<file path="config.mk">
export PLATFORM = asap7
export DESIGN_NAME = execution_controller
export DESIGN_NICKNAME = d
export VERILOG_FILES = /design/src/rtl/core_pkg.sv /design/src/rtl/program_counter.sv /design/src/rtl/execution_controller.sv
export SDC_FILE = /design/constraint.sdc
export NUM_CORES = 1
export LEC_CHECK = 0
export BUFFER_PORTS_ARGS = -buffer_cell BUFx2_ASAP7_75t_R
export CORE_ASPECT_RATIO = 1.25
export CORE_MARGIN = 1.2
export CORE_UTILIZATION = 47
export CORNER = BC
export CTS_CLUSTER_DIAMETER = 40
export DETAILED_ROUTE_END_ITERATION = 8
export PLACE_DENSITY = 0.87
export SLEW_MARGIN = 0
export SYNTH_ARGS = -nofsm -noshare
export SYNTH_HDL_FRONTEND = slang
export SYNTH_HIERARCHICAL = 1
export SYNTH_MINIMUM_KEEP_SIZE = 0
export SYNTH_SLANG_ARGS = --single-unit
</file>
<file path="constraint.sdc">
# times in ps, capacitances in fF
create_clock -name clk -period 235 [get_ports clk]
set_input_delay 47 -clock clk [delete_from_list [all_inputs] [get_ports clk]]
set_output_delay 47 -clock clk [all_outputs]
set_load 5 [all_outputs]
</file>
<file path="src/rtl/core_pkg.sv">
// Shared definitions for the single-issue RISC-V core: datapath widths,
// execution controller state encoding and base opcode constants.
package core_pkg;

  localparam int XLEN        = 32;
  localparam int INSTR_BYTES = 4;

  localparam logic [2:0] ST_IDLE      = 3'd0;
  localparam logic [2:0] ST_FETCH     = 3'd1;
  localparam logic [2:0] ST_DECODE    = 3'd2;
  localparam logic [2:0] ST_READ      = 3'd3;
  localparam logic [2:0] ST_EXECUTE   = 3'd4;
  localparam logic [2:0] ST_WRITEBACK = 3'd5;
  localparam logic [2:0] ST_HALT      = 3'd6;

  // RV32I major opcodes (instr[6:0]) consumed by the decoder.
  localparam logic [6:0] OPC_LUI      = 7'b0110111;
  localparam logic [6:0] OPC_AUIPC    = 7'b0010111;
  localparam logic [6:0] OPC_JAL      = 7'b1101111;
  localparam logic [6:0] OPC_JALR     = 7'b1100111;
  localparam logic [6:0] OPC_BRANCH   = 7'b1100011;
  localparam logic [6:0] OPC_LOAD     = 7'b0000011;
  localparam logic [6:0] OPC_STORE    = 7'b0100011;
  localparam logic [6:0] OPC_OP_IMM   = 7'b0010011;
  localparam logic [6:0] OPC_OP       = 7'b0110011;
  localparam logic [6:0] OPC_MISC_MEM = 7'b0001111;
  localparam logic [6:0] OPC_SYSTEM   = 7'b1110011;

  // Sequential next PC; the add wraps naturally at 2^XLEN.
  function automatic logic [XLEN-1:0] pc_step(input logic [XLEN-1:0] cur);
    return cur + XLEN'(INSTR_BYTES);
  endfunction

endpackage

</file>
<file path="src/rtl/program_counter.sv">
// Program counter register: synchronous active-low reset to RESET_PC and a
// single advance-by-one-instruction enable that wraps modulo 2^32.
module program_counter
  import core_pkg::*;
#(
  parameter logic [XLEN-1:0] RESET_PC = '0
) (
  input  logic            clk,
  input  logic            rst_n,
  input  logic            advance,
  output logic [XLEN-1:0] pc
);

  // NOTE: sequential state uses non-blocking assignments so every register
  // samples pre-edge values regardless of block ordering.
  always_ff @(posedge clk) begin
    if (!rst_n) begin
      pc <= RESET_PC;
    end else if (advance) begin
      pc <= pc_step(pc);
    end
  end

endmodule

</file>
<file path="src/rtl/execution_controller.sv">
// Multi-cycle fetch/decode/read/execute/writeback sequencer with PC ownership.
// Optional performance counters are built when EXEC_CTRL_PERF_EN is defined.
module execution_controller
  import core_pkg::*;
#(
  parameter logic [XLEN-1:0] RESET_PC = 32'h0000_0000
) (
  input  logic            clk,
  input  logic            rst_n,
  input  logic            run,
  output logic            fetchReq,
  output logic [XLEN-1:0] fetchAddr,
  input  logic            fetchAck,
  input  logic [XLEN-1:0] fetchData,
  output logic [XLEN-1:0] instr,
  input  logic            isVI,
  input  logic            enRegWrite,
  input  logic            enALU,
  output logic            rfReadEn,
  output logic            aluEn,
  output logic            rfWriteEn,
  output logic [XLEN-1:0] pc,
  output logic            retired,
`ifdef EXEC_CTRL_PERF_EN
  output logic [31:0]     cycleCount,
  output logic [31:0]     retireCount,
`endif
  output logic            busy,
  output logic            illegal
);

  logic [2:0] state;
  logic [2:0] next_state;
  logic       wb_pending;
  logic       ex_pending;

  program_counter #(.RESET_PC(RESET_PC)) u_pc (
    .clk     (clk),
    .rst_n   (rst_n),
    .advance (state == ST_WRITEBACK),
    .pc      (pc)
  );

  // NOTE: next_state gets a default before the case so no path infers a latch.
  always_comb begin
    next_state = state;
    case (state)
      ST_IDLE:      if (run) next_state = ST_FETCH;
      ST_FETCH:     if (fetchAck) next_state = ST_DECODE;
      ST_DECODE:    next_state = isVI ? ST_READ : ST_HALT;
      ST_READ:      next_state = ST_EXECUTE;
      ST_EXECUTE:   next_state = ST_WRITEBACK;
      ST_WRITEBACK: next_state = run ? ST_FETCH : ST_IDLE;
      ST_HALT:      next_state = ST_HALT;
      default:      next_state = ST_IDLE;
    endcase
  end

  always_ff @(posedge clk) begin
    if (!rst_n) begin
      state      <= ST_IDLE;
      instr      <= '0;
      illegal    <= 1'b0;
      wb_pending <= 1'b0;
      ex_pending <= 1'b0;
    end else begin
      state <= next_state;
      if (state == ST_FETCH && fetchAck) begin
        instr <= fetchData;
      end
      // Decoder flags are captured once so later stages ignore decoder churn.
      if (state == ST_DECODE) begin
        if (!isVI) begin
          illegal <= 1'b1;
        end else begin
          wb_pending <= enRegWrite;
          ex_pending <= enALU;
        end
      end
    end
  end

  assign fetchReq  = (state == ST_FETCH);
  assign fetchAddr = pc;
  assign rfReadEn  = (state == ST_READ);
  assign aluEn     = (state == ST_EXECUTE) && ex_pending;
  assign rfWriteEn = (state == ST_WRITEBACK) && wb_pending;
  assign retired   = (state == ST_WRITEBACK);
  assign busy      = (state != ST_IDLE) && (state != ST_HALT);

`ifdef EXEC_CTRL_PERF_EN
  always_ff @(posedge clk) begin
    if (!rst_n) begin
      cycleCount  <= '0;
      retireCount <= '0;
    end else begin
      if (busy)    cycleCount  <= cycleCount + 32'd1;
      if (retired) retireCount <= retireCount + 32'd1;
    end
  end
`else
  // Counters and their ports are omitted from this build.
`endif

endmodule

</file>
<file path="asap7_excerpts/config.mk">
# Excerpt of asap7/config.mk
# A value set with ?= is a default, which the design's own settings replace.
export DONT_USE_CELLS          = *x1p*_ASAP7* *xp*_ASAP7*
export DONT_USE_CELLS          += SDF* ICG*
export IO_PLACER_H             ?= M4
export IO_PLACER_V             ?= M5
export MIN_ROUTING_LAYER       ?= M2
export MIN_CLK_ROUTING_LAYER   ?= M4
export MAX_ROUTING_LAYER       ?= M7
</file>
<file path="asap7_excerpts/tech.lef">
# Excerpt of asap7/lef/asap7_tech_1x_201209.lef
LAYER M1
  TYPE ROUTING ;
  DIRECTION VERTICAL ;
  PITCH 0.036 ;
  WIDTH 0.018 ;
END M1
LAYER M2
  TYPE ROUTING ;
  DIRECTION HORIZONTAL ;
  WIDTH 0.018 ;
  PITCH 0.045 0.036 ;
END M2
LAYER M3
  TYPE ROUTING ;
  DIRECTION VERTICAL ;
  PITCH 0.036 ;
  WIDTH 0.018 ;
END M3
LAYER M4
  TYPE ROUTING ;
  DIRECTION HORIZONTAL ;
  PITCH 0.048 ;
  WIDTH 0.024 ;
END M4
LAYER M5
  TYPE ROUTING ;
  DIRECTION VERTICAL ;
  PITCH 0.048 ;
  WIDTH 0.024 ;
END M5
LAYER M6
  TYPE ROUTING ;
  DIRECTION HORIZONTAL ;
  PITCH 0.064 ;
  WIDTH 0.032 ;
END M6
LAYER M7
  TYPE ROUTING ;
  DIRECTION VERTICAL ;
  PITCH 0.064 ;
  WIDTH 0.032 ;
  TYPE ROUTING ;
  DIRECTION VERTICAL ;
END M7
# Excerpt of asap7/lef/asap7sc7p5t_28_R_1x_220121a.lef
SITE asap7sc7p5t
  CLASS CORE ;
  SIZE 0.054 BY 0.270 ;
END asap7sc7p5t
</file>
<file path="asap7_excerpts/setRC.tcl">
# Excerpt of asap7/setRC.tcl
# kohm/um and fF/um, for estimates until the routed wires are extracted.
set_layer_rc -layer M2 -resistance 4.62311E-02 -capacitance 1.84542E-01
set_layer_rc -layer M3 -resistance 3.63251E-02 -capacitance 1.53955E-01
set_layer_rc -layer M4 -resistance 2.03083E-02 -capacitance 1.89434E-01
set_layer_rc -layer M5 -resistance 1.93005E-02 -capacitance 1.71593E-01
set_layer_rc -layer M6 -resistance 1.18619E-02 -capacitance 1.76146E-01
set_layer_rc -layer M7 -resistance 1.25311E-02 -capacitance 1.47030E-01
set_wire_rc -signal -resistance 3.23151E-02 -capacitance 1.73323E-01
set_wire_rc -clock -resistance 5.13971E-02 -capacitance 1.44549E-01
</file>
<file path="asap7_excerpts/cells.lib">
/* An excerpt, not the whole library; the values are those that the flow read. It holds, for a
   selection of cell families, the type with the most instances after synthesis of the first run. It
   also covers part of the worst setup path after layout of the first run. Delay tables are given
   for some arcs of that path, cut to the rows and columns near its slews and loads. Where several
   tables fit an arc's edges, the slowest sets its delay; tables that set no delay on this path are
   left out. Units and nominal conditions, the same in each file, are given once. Other cells,
   attributes and tables are omitted. */
/* asap7/lib/NLDM/asap7sc7p5t_AO_RVT_FF_nldm_211120.lib.gz */
library (asap7sc7p5t_AO_RVT_FF_nldm_211120) {
  delay_model : table_lookup;
  capacitive_load_unit (1,ff);
  leakage_power_unit : "1pW";
  time_unit : "1ps";
  voltage_unit : "1V";
  nom_temperature : 0;
  nom_voltage : 0.77;
  operating_conditions (PVT_0P77V_0C) {
    process : 1;
    temperature : 0;
    voltage : 0.77;
  }
  lu_table_template (delay_template_7x7_x1) {
    variable_1 : input_net_transition;
    variable_2 : total_output_net_capacitance;
  }
  cell (AOI221x1_ASAP7_75t_R) {
    area : 0.20412;
    pin (Y) {
      direction : output;
      function : "(!A1 * !B1 * !C) + (!A1 * !B2 * !C) + (!A2 * !B1 * !C) + (!A2 * !B2 * !C)";
      max_capacitance : 46.08;
      timing () {
        related_pin : "B1";
        timing_sense : negative_unate;
        timing_type : combinational;
        when : "(A1 * !A2 * B2 * !C)";
        cell_rise (delay_template_7x7_x1) {
          index_1 ("5, 10, 20");
          index_2 ("0.72, 1.44");
          values ( \
            "9.53619, 12.3311", \
            "10.6883, 13.521", \
            "12.5354, 15.7344" \
          );
        }
      }
    }
    pin (A1) {
      direction : input;
      capacitance : 0.975663;
    }
    pin (A2) {
      direction : input;
      capacitance : 0.929709;
    }
    pin (B1) {
      direction : input;
      capacitance : 0.978058;
    }
    pin (B2) {
      direction : input;
      capacitance : 0.937198;
    }
    pin (C) {
      direction : input;
      capacitance : 0.953341;
    }
  }
}
/* asap7/lib/NLDM/asap7sc7p5t_INVBUF_RVT_FF_nldm_220122.lib.gz */
library (asap7sc7p5t_INVBUF_RVT_FF_nldm_211120) {
  lu_table_template (delay_template_7x7_x1) {
    variable_1 : input_net_transition;
    variable_2 : total_output_net_capacitance;
  }
  cell (BUFx2_ASAP7_75t_R) {
    area : 0.0729;
    leakage_power () {
      value : 86.9786;
    }
    pin (Y) {
      direction : output;
      function : "A";
      max_capacitance : 92.16;
    }
    pin (A) {
      direction : input;
      capacitance : 0.577042;
    }
  }
  cell (INVx1_ASAP7_75t_R) {
    area : 0.04374;
    leakage_power () {
      value : 32.6162;
    }
    pin (Y) {
      direction : output;
      function : "!A";
      max_capacitance : 46.08;
      timing () {
        related_pin : "A";
        timing_sense : negative_unate;
        timing_type : combinational;
        cell_fall (delay_template_7x7_x1) {
          index_1 ("5, 10, 20");
          index_2 ("5.76, 11.52");
          values ( \
            "16.3992, 29.7051", \
            "17.9746, 31.2557", \
            "21.2492, 34.4354" \
          );
        }
      }
    }
    pin (A) {
      direction : input;
      capacitance : 0.683716;
    }
  }
}
/* asap7/lib/NLDM/asap7sc7p5t_OA_RVT_FF_nldm_211120.lib.gz */
library (asap7sc7p5t_OA_RVT_FF_nldm_211120) {
  cell (OA211x2_ASAP7_75t_R) {
    area : 0.11664;
    leakage_power () {
      value : 109.87;
    }
    pin (Y) {
      direction : output;
      function : "(A1 * B * C) + (A2 * B * C)";
      max_capacitance : 92.16;
    }
    pin (A1) {
      direction : input;
      capacitance : 0.541166;
    }
    pin (A2) {
      direction : input;
      capacitance : 0.570419;
    }
    pin (B) {
      direction : input;
      capacitance : 0.437017;
    }
    pin (C) {
      direction : input;
      capacitance : 0.447261;
    }
  }
}
/* asap7/lib/NLDM/asap7sc7p5t_SIMPLE_RVT_FF_nldm_211120.lib.gz */
library (asap7sc7p5t_SIMPLE_RVT_FF_nldm_250407) {
  lu_table_template (delay_template_7x7) {
    variable_1 : input_net_transition;
    variable_2 : total_output_net_capacitance;
  }
  cell (AND3x4_ASAP7_75t_R) {
    area : 0.20412;
    pin (Y) {
      direction : output;
      function : "(A * B * C)";
      max_capacitance : 184.32;
      timing () {
        related_pin : "A";
        timing_sense : positive_unate;
        timing_type : combinational;
        cell_rise (delay_template_7x7) {
          index_1 ("5, 10, 20, 40");
          index_2 ("5.76, 11.52, 23.04");
          values ( \
            "21.8589, 26.7602, 35.2438", \
            "23.2272, 28.1232, 36.6286", \
            "25.983, 30.875, 39.3872", \
            "30.0486, 35.0354, 43.6257" \
          );
        }
      }
    }
    pin (A) {
      direction : input;
      capacitance : 1.08526;
    }
    pin (B) {
      direction : input;
      capacitance : 1.04071;
    }
    pin (C) {
      direction : input;
      capacitance : 1.07619;
    }
  }
  cell (OR2x2_ASAP7_75t_R) {
    area : 0.08748;
    cell_leakage_power : 106.799;
    leakage_power () {
      value : 106.799;
    }
    pin (Y) {
      direction : output;
      function : "(A) + (B)";
      max_capacitance : 92.16;
    }
    pin (A) {
      direction : input;
      capacitance : 0.574119;
    }
    pin (B) {
      direction : input;
      capacitance : 0.572042;
    }
  }
  cell (OR4x1_ASAP7_75t_R) {
    area : 0.10206;
    pin (Y) {
      direction : output;
      function : "(A) + (B) + (C) + (D)";
      max_capacitance : 46.08;
      timing () {
        related_pin : "D";
        timing_sense : positive_unate;
        timing_type : combinational;
        cell_fall (delay_template_7x7) {
          index_1 ("20, 40, 80");
          index_2 ("1.44, 2.88");
          values ( \
            "30.6621, 35.3639", \
            "33.0999, 37.8695", \
            "36.5843, 41.473" \
          );
        }
      }
    }
    pin (A) {
      direction : input;
      capacitance : 0.65693;
    }
    pin (B) {
      direction : input;
      capacitance : 0.613645;
    }
    pin (C) {
      direction : input;
      capacitance : 0.612334;
    }
    pin (D) {
      direction : input;
      capacitance : 0.630443;
    }
  }
}
/* asap7/lib/NLDM/asap7sc7p5t_SEQ_RVT_FF_nldm_220123.lib */
library (asap7sc7p5t_SEQ_RVT_FF_nldm_220123) {
  lu_table_template (delay_template_7x7) {
    variable_1 : input_net_transition;
    variable_2 : total_output_net_capacitance;
  }
  cell (DFFHQNx1_ASAP7_75t_R) {
    area : 0.2916;
    leakage_power () {
      value : 150.698;
    }
    pin (QN) {
      direction : output;
      function : "IQN";
      max_capacitance : 46.08;
      timing () {
        related_pin : "CLK";
        timing_sense : non_unate;
        timing_type : rising_edge;
        cell_fall (delay_template_7x7) {
          index_1 ("10, 20");
          index_2 ("2.88, 5.76");
          values ( \
            "43.095, 51.954", \
            "45.8049, 54.6668" \
          );
        }
      }
    }
    pin (CLK) {
      direction : input;
      capacitance : 0.52201;
    }
    pin (D) {
      direction : input;
      capacitance : 0.62135;
    }
    ff (IQN,IQNN) {
      clocked_on : "CLK";
      next_state : "!D";
    }
  }
}
</file>
# Cells and area after synthesis of the first run, for the excerpt's cell types

Cells by type:

| library cell                  | count | area (um^2) |
|---|---|---|
| INVx1                         | 73    | 3.193 |
| DFFHQNx1                      | 68    | 19.829 |
| BUFx2                         | 55    | 4.010 |
| OR2x2                         | 37    | 3.237 |
| OA211x2                       | 36    | 4.199 |
| OR4x1                         | 11    | 1.123 |
| AOI221x1                      | 1     | 0.204 |
| types not in the excerpt (25) | 163   | 17.496 |
| all cells                     | 444   | 53.290 |

# Worst setup path after layout of the first run, arc by arc

Loads are pin plus wire capacitance. Wire resistance can move a delay away from a plain table lookup.

Path type: reg2reg
Launch clock arrival: 46.6 ps

Arcs:

| library cell | timing arc | transitions  | wire delay to the input (ps) | input slew (ps) | fanout | load (fF) | cell delay (ps) |
|---|---|---|---|---|---|---|---|
| DFFHQNx1     | CLK to QN  | rise to fall | 0.0                          | 17.0            | 2      | 4.15      | 48.7 |
| INVx5        | A to Y     | fall to rise | 0.4                          | 32.1            | 6      | 4.78      | 11.2 |
| AND3x4       | A to Y     | rise to rise | 0.2                          | 14.1            | 8      | 7.19      | 25.0 |
| INVx1        | A to Y     | rise to fall | 1.3                          | 18.5            | 8      | 7.24      | 23.9 |
| OR5x2        | A to Y     | fall to fall | 0.2                          | 40.0            | 11     | 9.82      | 55.7 |
| OR4x1        | D to Y     | fall to fall | 2.2                          | 39.8            | 2      | 1.93      | 34.6 |
| AOI221x1     | B1 to Y    | fall to rise | 0.2                          | 16.9            | 1      | 0.98      | 13.0 |

Arrival: 263.3 ps
Data required time: 268.5 ps
Slack: 5.2 ps

==> run metrics, run 1 <==
share of layout cells above drive strength 1=0.509; setup TNS=0 ps; post-synth top area cell=DFFHQNx1; post-route setup slack=5.21 ps; Netlist cell types=32; hold path endpoint=instr[5]; Vias=4312; Final Util=0.592; Antenna Cells=0; input/output buffers=between 100 and 150; internal power=between 0.0008 and 0.0009 W; Mean Syn Cell Area=0.120 sq um; Worst Skew=3.00 ps; Die ar.=171 sq um; Critical Path AT=263 ps; sw frac=0.259; fin crit period=230 ps; GPL Wtd Cong=between 0.5 and 0.6; top post-synthesis cells by area=DFFHQNx1 (37%), OA211x2 (7.9%), BUFx2 (7.5%); worst r2r src=state[2]; synth warn=33; final wirelength=1230 um; DP Worst Slack=9.75 ps; drt initial violations=~150; Clock Sinks=68; Hold Crit Start=fetchData[5]; Post-DP Area=62.7 sq um; clock share of power=0.373; Pins Over Slew Limit=0; clock latency on the worst-skew pair=47 ps; M2 wire length=just under 400 um; DRT Pass-1 Iters=4; Initial Util=0.486; share of the synthesized area in the top cell type=0.372; fin nets=586; Pwr Total=0.00110 W; Rel. slew slack=0.726; actual slew at the worst max-slew pin=87.8 ps; Area Overhead vs Synth=22.0%; number of global-route vias before repair=about 4100; buffer count from post-CTS setup fixing=0; CTS tree=built; critical path launch point type=flop; WHS Path Cells=3; register area share after synthesis=0.372; max_cap viols=0; total CTS buffers=9; Reg2Reg Setup Slack=5 ps; Rows=between 40 and 50; synth cell count leaders=INVx1 (73), DFFHQNx1 (68), BUFx2 (55); largest fanout on the critical path=11; Die Height=14.3 um; # DRC=0; CP required=269 ps; post-route ant nets=0; core area=110 sq um; GRT Util Overall=0.0876; number of I/O pins=142; root buffer cell=BUFx4; Post-Synthesis Cells=444; Sequential Power Share=0.443; final-layout fill cell count=559; Worst-path clk slew=17 ps; DR WL M3=582 um; Crit Path Class=flop to flop; synthesized area=53.3 sq um; Leak Pwr=43.6 nW; Die Span X=11.9 um; R2R depth=6; Comb pwr share=0.184; top_reg_cell synth=DFFHQNx1; hold crit path type=input pin to flop; DR vias/cell=6.76; WL M4=192 um; Hold Violations, Final=0; Tcrit/Tclk final=0.978; fmax=4.35 GHz; first-pass GRT wire length=approximately 2000 um; total congestion overflow=0; depth of the CTS H-tree=3; switching power=0.000284 W; RSZ-0062 raised after global routing=no; Setup crit end kind=flop; largest vdd supply drop=0.00547 V; worst reg2reg endpoint=u_pc/pc[10]; ys async rst share=0; Hold Buf Count CTS=0; Yosys reg bits=68; final setup vio count=0; Resized Gates After CTS=0; count leader, synth=INVx1; clock buffer depth=2; mean routed wirelength per cell=1.92 um; largest net degree at the start of global routing=57; Power Dens Cells=16900 nW/um^2; hpwl dp=~960 um; outcome=completed; post-route cell area=65.0 sq um
## power groups by stage
stage          combinational (W)  sequential (W)  clock (W)
3_3_place_gp            0.000199        0.000502          0
6_report                0.000202        0.000486   0.000408
3_5_place_dp            0.000202        0.000502          0
5_1_grt                 0.000210        0.000487   0.000422
4_1_cts                 0.000202        0.000486   0.000409
2_1_floorplan           0.000153        0.000500          0
## placed cells by master (no fill, tap or decap), types with 2 or more instances in the layout
cell type    n
TIELOx1      2
INVx1       72
AO31x2       5
BUFx3       15
OR5x1       19
AND4x2       4
BUFx12       3
NOR3x1       9
BUFx4        9
AND2x2       8
AOI21x1      2
BUFx2      139
BUFx6f       2
AND5x1       3
OR2x2       37
DFFHQNx1    68
NOR2x1      10
AND3x2       3
XNOR2x2      4
AND3x1      23
OAI21x1     11
OR2x4        2
OA211x2     36
AO21x1       9
OR4x2        3
OA21x2       4
NAND2x1      7
OR4x1       11
OR3x1       23
## worst max-delay path, stage by stage (launching register included)
cell and delay, ps:
DFFHQNx1 49, INVx5 11, AND3x4 25, INVx1 24, OR5x2 56, OR4x1 35, AOI221x1 13
## sequential cells by signal, summed over array words and instances (netlist names)
signal,count
wb_pending,1
illegal,1
ex_pending,1
instr,32
state,3
u_pc/pc,30
## routing by layer
layer / up-vias / part of all wire / GRT usage
M7: - / 0 / 0
M6: 0 / 0 / 0
M5: 0 / 0.042 / 0.0339
M4: 76 / 0.16 / 0.0626
M3: 354 / 0.47 / 0.172
M2: 2203 / 0.32 / 0.162
M1: 1679 / - / -
## worst max path at each step
stage,cells past startpoint,endpoint,from
after floorplan,8,u_pc/pc[31],state[0]
after global placement,6,u_pc/pc[10],state[2]
after detailed placement,6,u_pc/pc[10],state[2]
after CTS,6,u_pc/pc[10],state[2]
after global routing,6,u_pc/pc[10],state[2]
final,6,u_pc/pc[10],state[2]
## metrics by stage
step,hold WS [ps],cells
global placement,46.5,622
floorplan,46.8,445
global route,19.0,638
CTS,21.0,638
detailed placement,46.7,622
finish,21.6,638
## logic make-up after synthesis
kind of cell / Yosys count / synth area share
other: 1 / 0.000821
DFF: 68 / 0.372
and+or+nand+nor: 165 / 0.305
buffers and inverters: 137 / 0.153
AOI/OAI and AO/OA: 69 / 0.157
xor gates and xnor gates: 4 / 0.0120
## cell type report
type                       count  area, sq um  share of cell area
sequential                    68         19.8               0.305
clock buffer                  15         2.20              0.0339
timing repair buffer         154         11.6               0.178
clock inverter                 1       0.0729             0.00112
inverter                      74         3.31              0.0509
tie                            2       0.0875             0.00135
multi-input combinational    238         25.4               0.391
tap                           86         2.51              0.0386
(Power assumes the default switching activity.)
==> run 2: changes to the inputs <==
CORE_UTILIZATION = 40   (was 47)
PLACE_DENSITY = 0.7   (was 0.87)
SYNTH_HIERARCHICAL = default   (was 1)
SYNTH_MINIMUM_KEEP_SIZE = default   (was 0)
==> run 2 against run 1 <==
  * Register-to-register slack improved by 21 ps
  * Maximum frequency increased by 0.89%
  * Combinational power decreased by 3%
  * Total power decreased by 8.5%
  * Largest power group unchanged
==> run metrics, run 2 <==
post-route ant nets=0 (unchanged); switching power=0.000262 W (was 0.000284 W); top post-synthesis cells by area=DFFHQNx1 (41%), OA211x2 (9.4%), BUFx2 (8.1%) (was DFFHQNx1 (37%), OA211x2 (7.9%), BUFx2 (7.5%)); DRT Pass-1 Iters=2 (was 4); share of the synthesized area in the top cell type=0.409 (was 0.372); max_cap viols=0 (unchanged); number of global-route vias before repair=3620 (was 4148); Min Hold Slack=19.6 ps (was 21.6 ps); Leak Pwr=39.4 nW (was 43.6 nW); clock buffer depth=2 (unchanged); Rows=45 (was 43); setup TNS=0 ps (unchanged); Pins Over Slew Limit=0 (unchanged); Yosys reg bits=68 (unchanged); most frequent cells in the layout=BUFx2 (140), INVx1 (71), DFFHQNx1 (67) (was BUFx2 (139), INVx1 (72), DFFHQNx1 (68)); critical path launch point type=flop (unchanged); mean routed wirelength per cell=1.74 um (was 1.92 um); Critical Path AT=181 ps (was 263 ps); RSZ-0062 raised after global routing=no (unchanged); Largest Register=instr (unchanged); Post-Synthesis Cells=403 (was 444); fmax=4.39 GHz (was 4.35 GHz); total congestion overflow=0 (unchanged); outcome=completed (unchanged); CTS tree=built (unchanged); share of layout cells above drive strength 1=0.494 (was 0.509); total CTS buffers=9 (unchanged); Crit Path Class=flop to primary output (was flop to flop); leading registers by flop count=instr: 32 flops, u_pc.pc: 30 flops, state: 3 flops (was instr: 32 flops, u_pc/pc: 30 flops, state: 3 flops); Hold Violations, Final=0 (unchanged); Hold Buf Count CTS=0 (unchanged); clock share of power=0.328 (was 0.373); DP Worst Slack=24.1 ps (was 9.75 ps); ys async rst share=0 (unchanged); hpwl dp=808 um (was 963 um); depth of the CTS H-tree=3 (unchanged); input/output buffers=137 (unchanged); Area Overhead vs Synth=23.9% (was 22.0%); CP max stage delay=54 ps (was 56 ps); Netlist cell types=26 (was 32); synth cell count leaders=INVx1 (72), DFFHQNx1 (68), BUFx2 (54) (was INVx1 (73), DFFHQNx1 (68), BUFx2 (55)); Crit path max-delay family=flip-flops (was simple AND/OR/NAND/NOR gates); number of flip-flops in the largest register=32 (unchanged); post-synth top area cell=DFFHQNx1 (unchanged); register area share after synthesis=0.409 (was 0.372); Tcrit/Tclk final=0.969 (was 0.978); drt initial violations=89 (was 152); # DRC=0 (unchanged); DR vias/cell=6.20 (was 6.76); fin cells=604 (was 638); Clock Sinks=68 (unchanged); Die Height=14.7 um (was 14.3 um); Worst-path clk slew=17 ps (about the same); root buffer cell=BUFx4 (unchanged); crit path buf inv count=2 (unchanged); synthesized area=48.5 sq um (was 53.3 sq um); final setup vio count=0 (unchanged); post-route setup slack=7.25 ps (was 5.21 ps); Comb pwr share=0.196 (was 0.184); Die Span X=12.3 um (was 11.9 um); Setup crit end kind=primary output (was flop); GPL Wtd Cong=0.553 (was 0.572); Initial Util=0.409 (was 0.486); Mean Syn Cell Area=0.120 sq um (about the same); hold crit path type=input pin to flop (unchanged); Vias=3746 (was 4312); largest vdd supply drop=0.00506 V (was 0.00547 V); synth warn=1 (was 33); Rel. slew slack=0.826 (was 0.726); Die ar.=180 sq um (was 171 sq um); largest fanout on the critical path=33 (was 11); fin crit period=228 ps (was 230 ps); Crit-path slowest cell=DFFHQNx1 (was OR5x2); core area=119 sq um (was 110 sq um); Antenna Cells=0 (unchanged); Worst Skew=3.02 ps (was 3.00 ps); actual slew at the worst max-slew pin=55.8 ps (was 87.8 ps); final wirelength=1050 um (was 1230 um); first-pass GRT wire length=1690 um (was 1950 um); CP required=188 ps (was 269 ps); top_reg_cell synth=DFFHQNx1 (unchanged); final-layout fill cell count=657 (was 559); Power Dens Cells=16700 nW/um^2 (was 16900 nW/um^2); most common cell after layout, fill and taps aside=BUFx2 (unchanged); sw frac=0.262 (was 0.259); critical-path cell list=AND3x1 > BUFx10 > BUFx3 (was INVx5 > AND3x4 > INVx1 > OR5x2 > OR4x1 > AOI221x1); number of I/O pins=142 (unchanged); dpl cells=587 (was 622); GRT Util Overall=0.0706 (was 0.0876); Sequential Power Share=0.476 (was 0.443); internal power=0.000740 W (was 0.000812 W); count leader, synth=INVx1 (unchanged); fin nets=548 (was 586); largest net degree at the start of global routing=36 (was 57); clock latency on the worst-skew pair=46 ps (was 47 ps)
[run 2: cell families after synthesis]
group | count (synthesis) | share of synthesized area
other | 1 | 0.000901
XOR/XNOR | 17 | 0.0568
buffers and inverters | 129 | 0.153
flip-flops | 68 | 0.409
AND/OR/NAND/NOR | 99 | 0.190
AO/OA/AOI/OAI | 89 | 0.191
[run 2: worst reg2reg max path: cells and delay by family (launching register included)]
family | cells | stage delay [ps]
AO/OA/AOI/OAI | 2 | 47
AND/OR/NAND/NOR | 2 | 74
flip-flops | 1 | 46
buffers and inverters | 2 | 40
[run 2: layout make-up]
type	count	area [sq um]	share of cell area
sequential	68	19.8	0.330
tie	4	0.175	0.00291
timing repair buffer	149	11.3	0.188
multi-input combinational	205	21.2	0.353
tap	90	2.62	0.0436
clock buffer	16	1.79	0.0298
inverter	72	3.16	0.0526
[run 2: timing repair]
item | CTS | global route
endpoints found under the setup margin | 1 | 1
setup buffers | 1 | 0
gates resized for setup | 1 | 3
[run 2: metal layers]
metal / vias to the layer above / GRT usage / routed length [um]
M3: 241 / 0.127 / 451
M7: - / 0 / 0
M1: 1513 / - / -
M2: 1923 / 0.157 / 420
M5: 0 / 0.0330 / 65
M4: 69 / 0.0300 / 113
M6: 0 / 0 / 0
[run 2: through the flow]
| step | power [W] | cell area [sq um] | utilization |
|---|---|---|---|
| final | 0.00100 | 60.1 | 0.506 |
| after global routing | 0.00103 | 60.1 | 0.506 |
| after CTS | 0.00101 | 60.0 | 0.506 |
| after detailed placement | 0.000686 | 58.1 | 0.490 |
| after global placement | 0.000685 | 58.1 | 0.490 |
| after floorplan | 0.000640 | 48.7 | - |
[run 2: worst paths after layout]
kind | cells past startpoint | slack [ps] | end | start
max | 3 | 7 | fetchReq | state[2]
min | 2 | 20 | instr[5] | fetchData[5]
min reg2reg | 1 | 38 | illegal | illegal
max reg2reg | 6 | 26 | u_pc.pc[28] | state[0]
[run 2: power by group through the flow]
stage	Combinational (W)	Clock (W)	Sequential [W]
4_1_cts	0.000196	0.000333	0.000477
6_report	0.000196	0.000328	0.000477
3_5_place_dp	0.000193	0	0.000494
5_1_grt	0.000206	0.000345	0.000478
2_1_floorplan	0.000147	0	0.000493
3_3_place_gp	0.000192	0	0.000494
==> run 3: changes to the inputs <==
CORE_ASPECT_RATIO = 1.2   (was 1.25)
GPL_TIMING_DRIVEN = 0   (was default)
MAX_ROUTING_LAYER = M5   (was default)
==> run 3 against run 2 <==
  * Die area about the same
  * Worst setup slack improved by 3.4 ps
  * Largest power group is now the clock network
  * Clock skew about the same
  * Maximum frequency increased by 1.5%
  * Worst hold slack got worse by 1.3 ps
  * Clock power increased by 57%
  * Critical path type unchanged
  * First-iteration DRC count decreased by 7.9%
  * Cell count increased by 7.0%
==> run metrics, run 3 (synthesized netlist as in run 2, its figures left out) <==
CP required=188 ps (about the same); critical path startpoint=state[0] (was state[2]); share of layout cells above drive strength 1=0.539 (was 0.494); WL M4=112 um (was 113 um); max_cap viols=0 (unchanged); largest net degree at the start of global routing=17 (was 36); Rel. slew slack=0.870 (was 0.826); mean routed wirelength per cell=1.75 um (was 1.74 um); Critical Path AT=177 ps (was 181 ps); Hold Crit Start=fetchData[28] (was fetchData[5]); root buffer cell=BUFx4 (unchanged); Power Dens Cells=18600 nW/um^2 (was 16700 nW/um^2); Crit Path Class=flop to primary output (unchanged); R2R depth=6 (unchanged); Pins Over Slew Limit=0 (unchanged); outcome=completed (unchanged); Initial Util=0.409 (about the same); hold crit path type=input pin to flop (unchanged); largest fanout on the critical path=16 (was 33); post-route setup slack=10.7 ps (was 7.25 ps); number of global-route vias before repair=3778 (was 3620); Die Height=14.5 um (was 14.7 um); Largest Register=instr (unchanged); Reg2Reg Setup Slack=17 ps (was 26 ps); Antenna Cells=0 (unchanged); Area Overhead vs Synth=32.4% (was 23.9%); Tcrit/Tclk final=0.955 (was 0.969); final wirelength=1130 um (was 1050 um); GRT Util Overall=0.0978 (was 0.0706); Worst Skew=2.98 ps (was 3.02 ps); depth of the CTS H-tree=3 (unchanged); Hold Violations, Final=0 (unchanged); post-route ant nets=0 (unchanged); DRT Pass-1 Iters=2 (unchanged); crit path buf inv count=3 (was 2); RSZ-0062 raised after global routing=no (unchanged); Leak Pwr=43.2 nW (was 39.4 nW); hpwl dp=906 um (was 808 um); WHS Path Cells=2 (unchanged); most frequent cells in the layout=BUFx2 (188), INVx1 (70), DFFHQNx1 (66) (was BUFx2 (140), INVx1 (71), DFFHQNx1 (67)); final setup vio count=0 (unchanged); DR vias/cell=6.07 (was 6.20); Min Hold Slack=18.3 ps (was 19.6 ps); CP max stage delay=48 ps (was 54 ps); worst reg2reg endpoint=u_pc.pc[25] (was u_pc.pc[28]); largest vdd supply drop=0.00624 V (was 0.00506 V); Crit path max-delay family=buffers and inverters (was flip-flops); CTS tree=built (unchanged); DP Worst Slack=10.4 ps (was 24.1 ps); Clock Sinks=68 (unchanged); core area=119 sq um (about the same); Die Span X=12.5 um (was 12.3 um); first-pass GRT wire length=1760 um (was 1690 um); Vias=3923 (was 3746); Setup crit end kind=primary output (unchanged); DR WL M3=509 um (was 451 um); fmax=4.46 GHz (was 4.39 GHz); clock buffer depth=2 (unchanged); critical path launch point type=flop (unchanged); Hold Buf Count CTS=0 (unchanged); hold path endpoint=instr[28] (was instr[5]); Rows=44 (was 45); setup TNS=0 ps (unchanged); Worst-path clk slew=19 ps (was 17 ps); final-layout fill cell count=690 (was 657); clock latency on the worst-skew pair=47 ps (was 46 ps); worst r2r src=u_pc.pc[6] (was state[0]); GPL Wtd Cong=0.570 (was 0.553); total congestion overflow=0 (unchanged); number of flip-flops in the largest register=32 (unchanged); drt initial violations=82 (was 89); Pwr Total=0.00119 W (was 0.00100 W); Crit-path slowest cell=DFFHQNx2 (was DFFHQNx1); M2 wire length=440 um (was 420 um); actual slew at the worst max-slew pin=41.5 ps (was 55.8 ps); input/output buffers=136 (was 137); # DRC=0 (unchanged); leading registers by flop count=instr: 32 flops, u_pc.pc: 30 flops, state: 3 flops (unchanged); total CTS buffers=9 (unchanged); fin crit period=224 ps (was 228 ps); most common cell after layout, fill and taps aside=BUFx2 (unchanged); number of I/O pins=142 (unchanged); Final Util=0.541 (was 0.506); critical-path cell list=INVx2 > AND3x1 > BUFx3 > BUFx2 (was AND3x1 > BUFx10 > BUFx3); fin nets=592 (was 548); Die ar.=180 sq um (about the same)
run 3: power breakdown:
group	switching [W]	internal (W)
Clock	0.000168	0.000348
Combinational	0.000107	0.0000911
Sequential	0.00000837	0.000469
run 3: how the worst max path moves through the flow:
| stage | endpoint | slack, ps | depth (start not counted) |
|---|---|---|---|
| 2_1_floorplan | u_pc.pc[18] | 26 | 6 |
| 3_3_place_gp | u_pc.pc[22] | 10 | 6 |
| 3_5_place_dp | u_pc.pc[22] | 10 | 6 |
| 4_1_cts | fetchReq | 3 | 4 |
| 5_1_grt | fetchReq | 4 | 4 |
| 6_report | fetchReq | 11 | 4 |
run 3: area by class of cell:
type                            count  area (sq um)  share of cell area
Tie cell                            4         0.175             0.00272
Clock inverter                      1        0.0729             0.00113
Inverter                           72          3.18              0.0495
Clock buffer                       15          2.93              0.0456
Multi-Input combinational cell    205          21.3               0.331
Timing Repair Buffer              137          10.0               0.156
Sequential cell                    68          19.9               0.309
Tap cell                           88          2.57              0.0399
Buffer                             56          4.20              0.0654
run 3: timing repair:
item,CTS,global route
pin swaps,0,0
endpoints found under the setup margin,2,4
gates resized for setup,3,3
cloned,0,0
setup buffers,1,0
run 3: per-layer routing:
| layer | track usage | vias to the layer above | part of all wire |
|---|---|---|---|
| M4 | 0.0254 | 73 | 0.099 |
| M7 | - | - | 0 |
| M3 | 0.142 | 240 | 0.45 |
| M1 | - | 1601 | - |
| M6 | - | 0 | 0 |
| M5 | 0.0383 | 0 | 0.059 |
| M2 | 0.163 | 2009 | 0.39 |
run 3: stage by stage:
stage / std cells / cell area [sq um]
6_report: 646 / 64.2
3_5_place_dp: 630 / 61.1
3_3_place_gp: 630 / 61.1
5_1_grt: 646 / 64.2
2_1_floorplan: 406 / 48.7
4_1_cts: 646 / 64.2
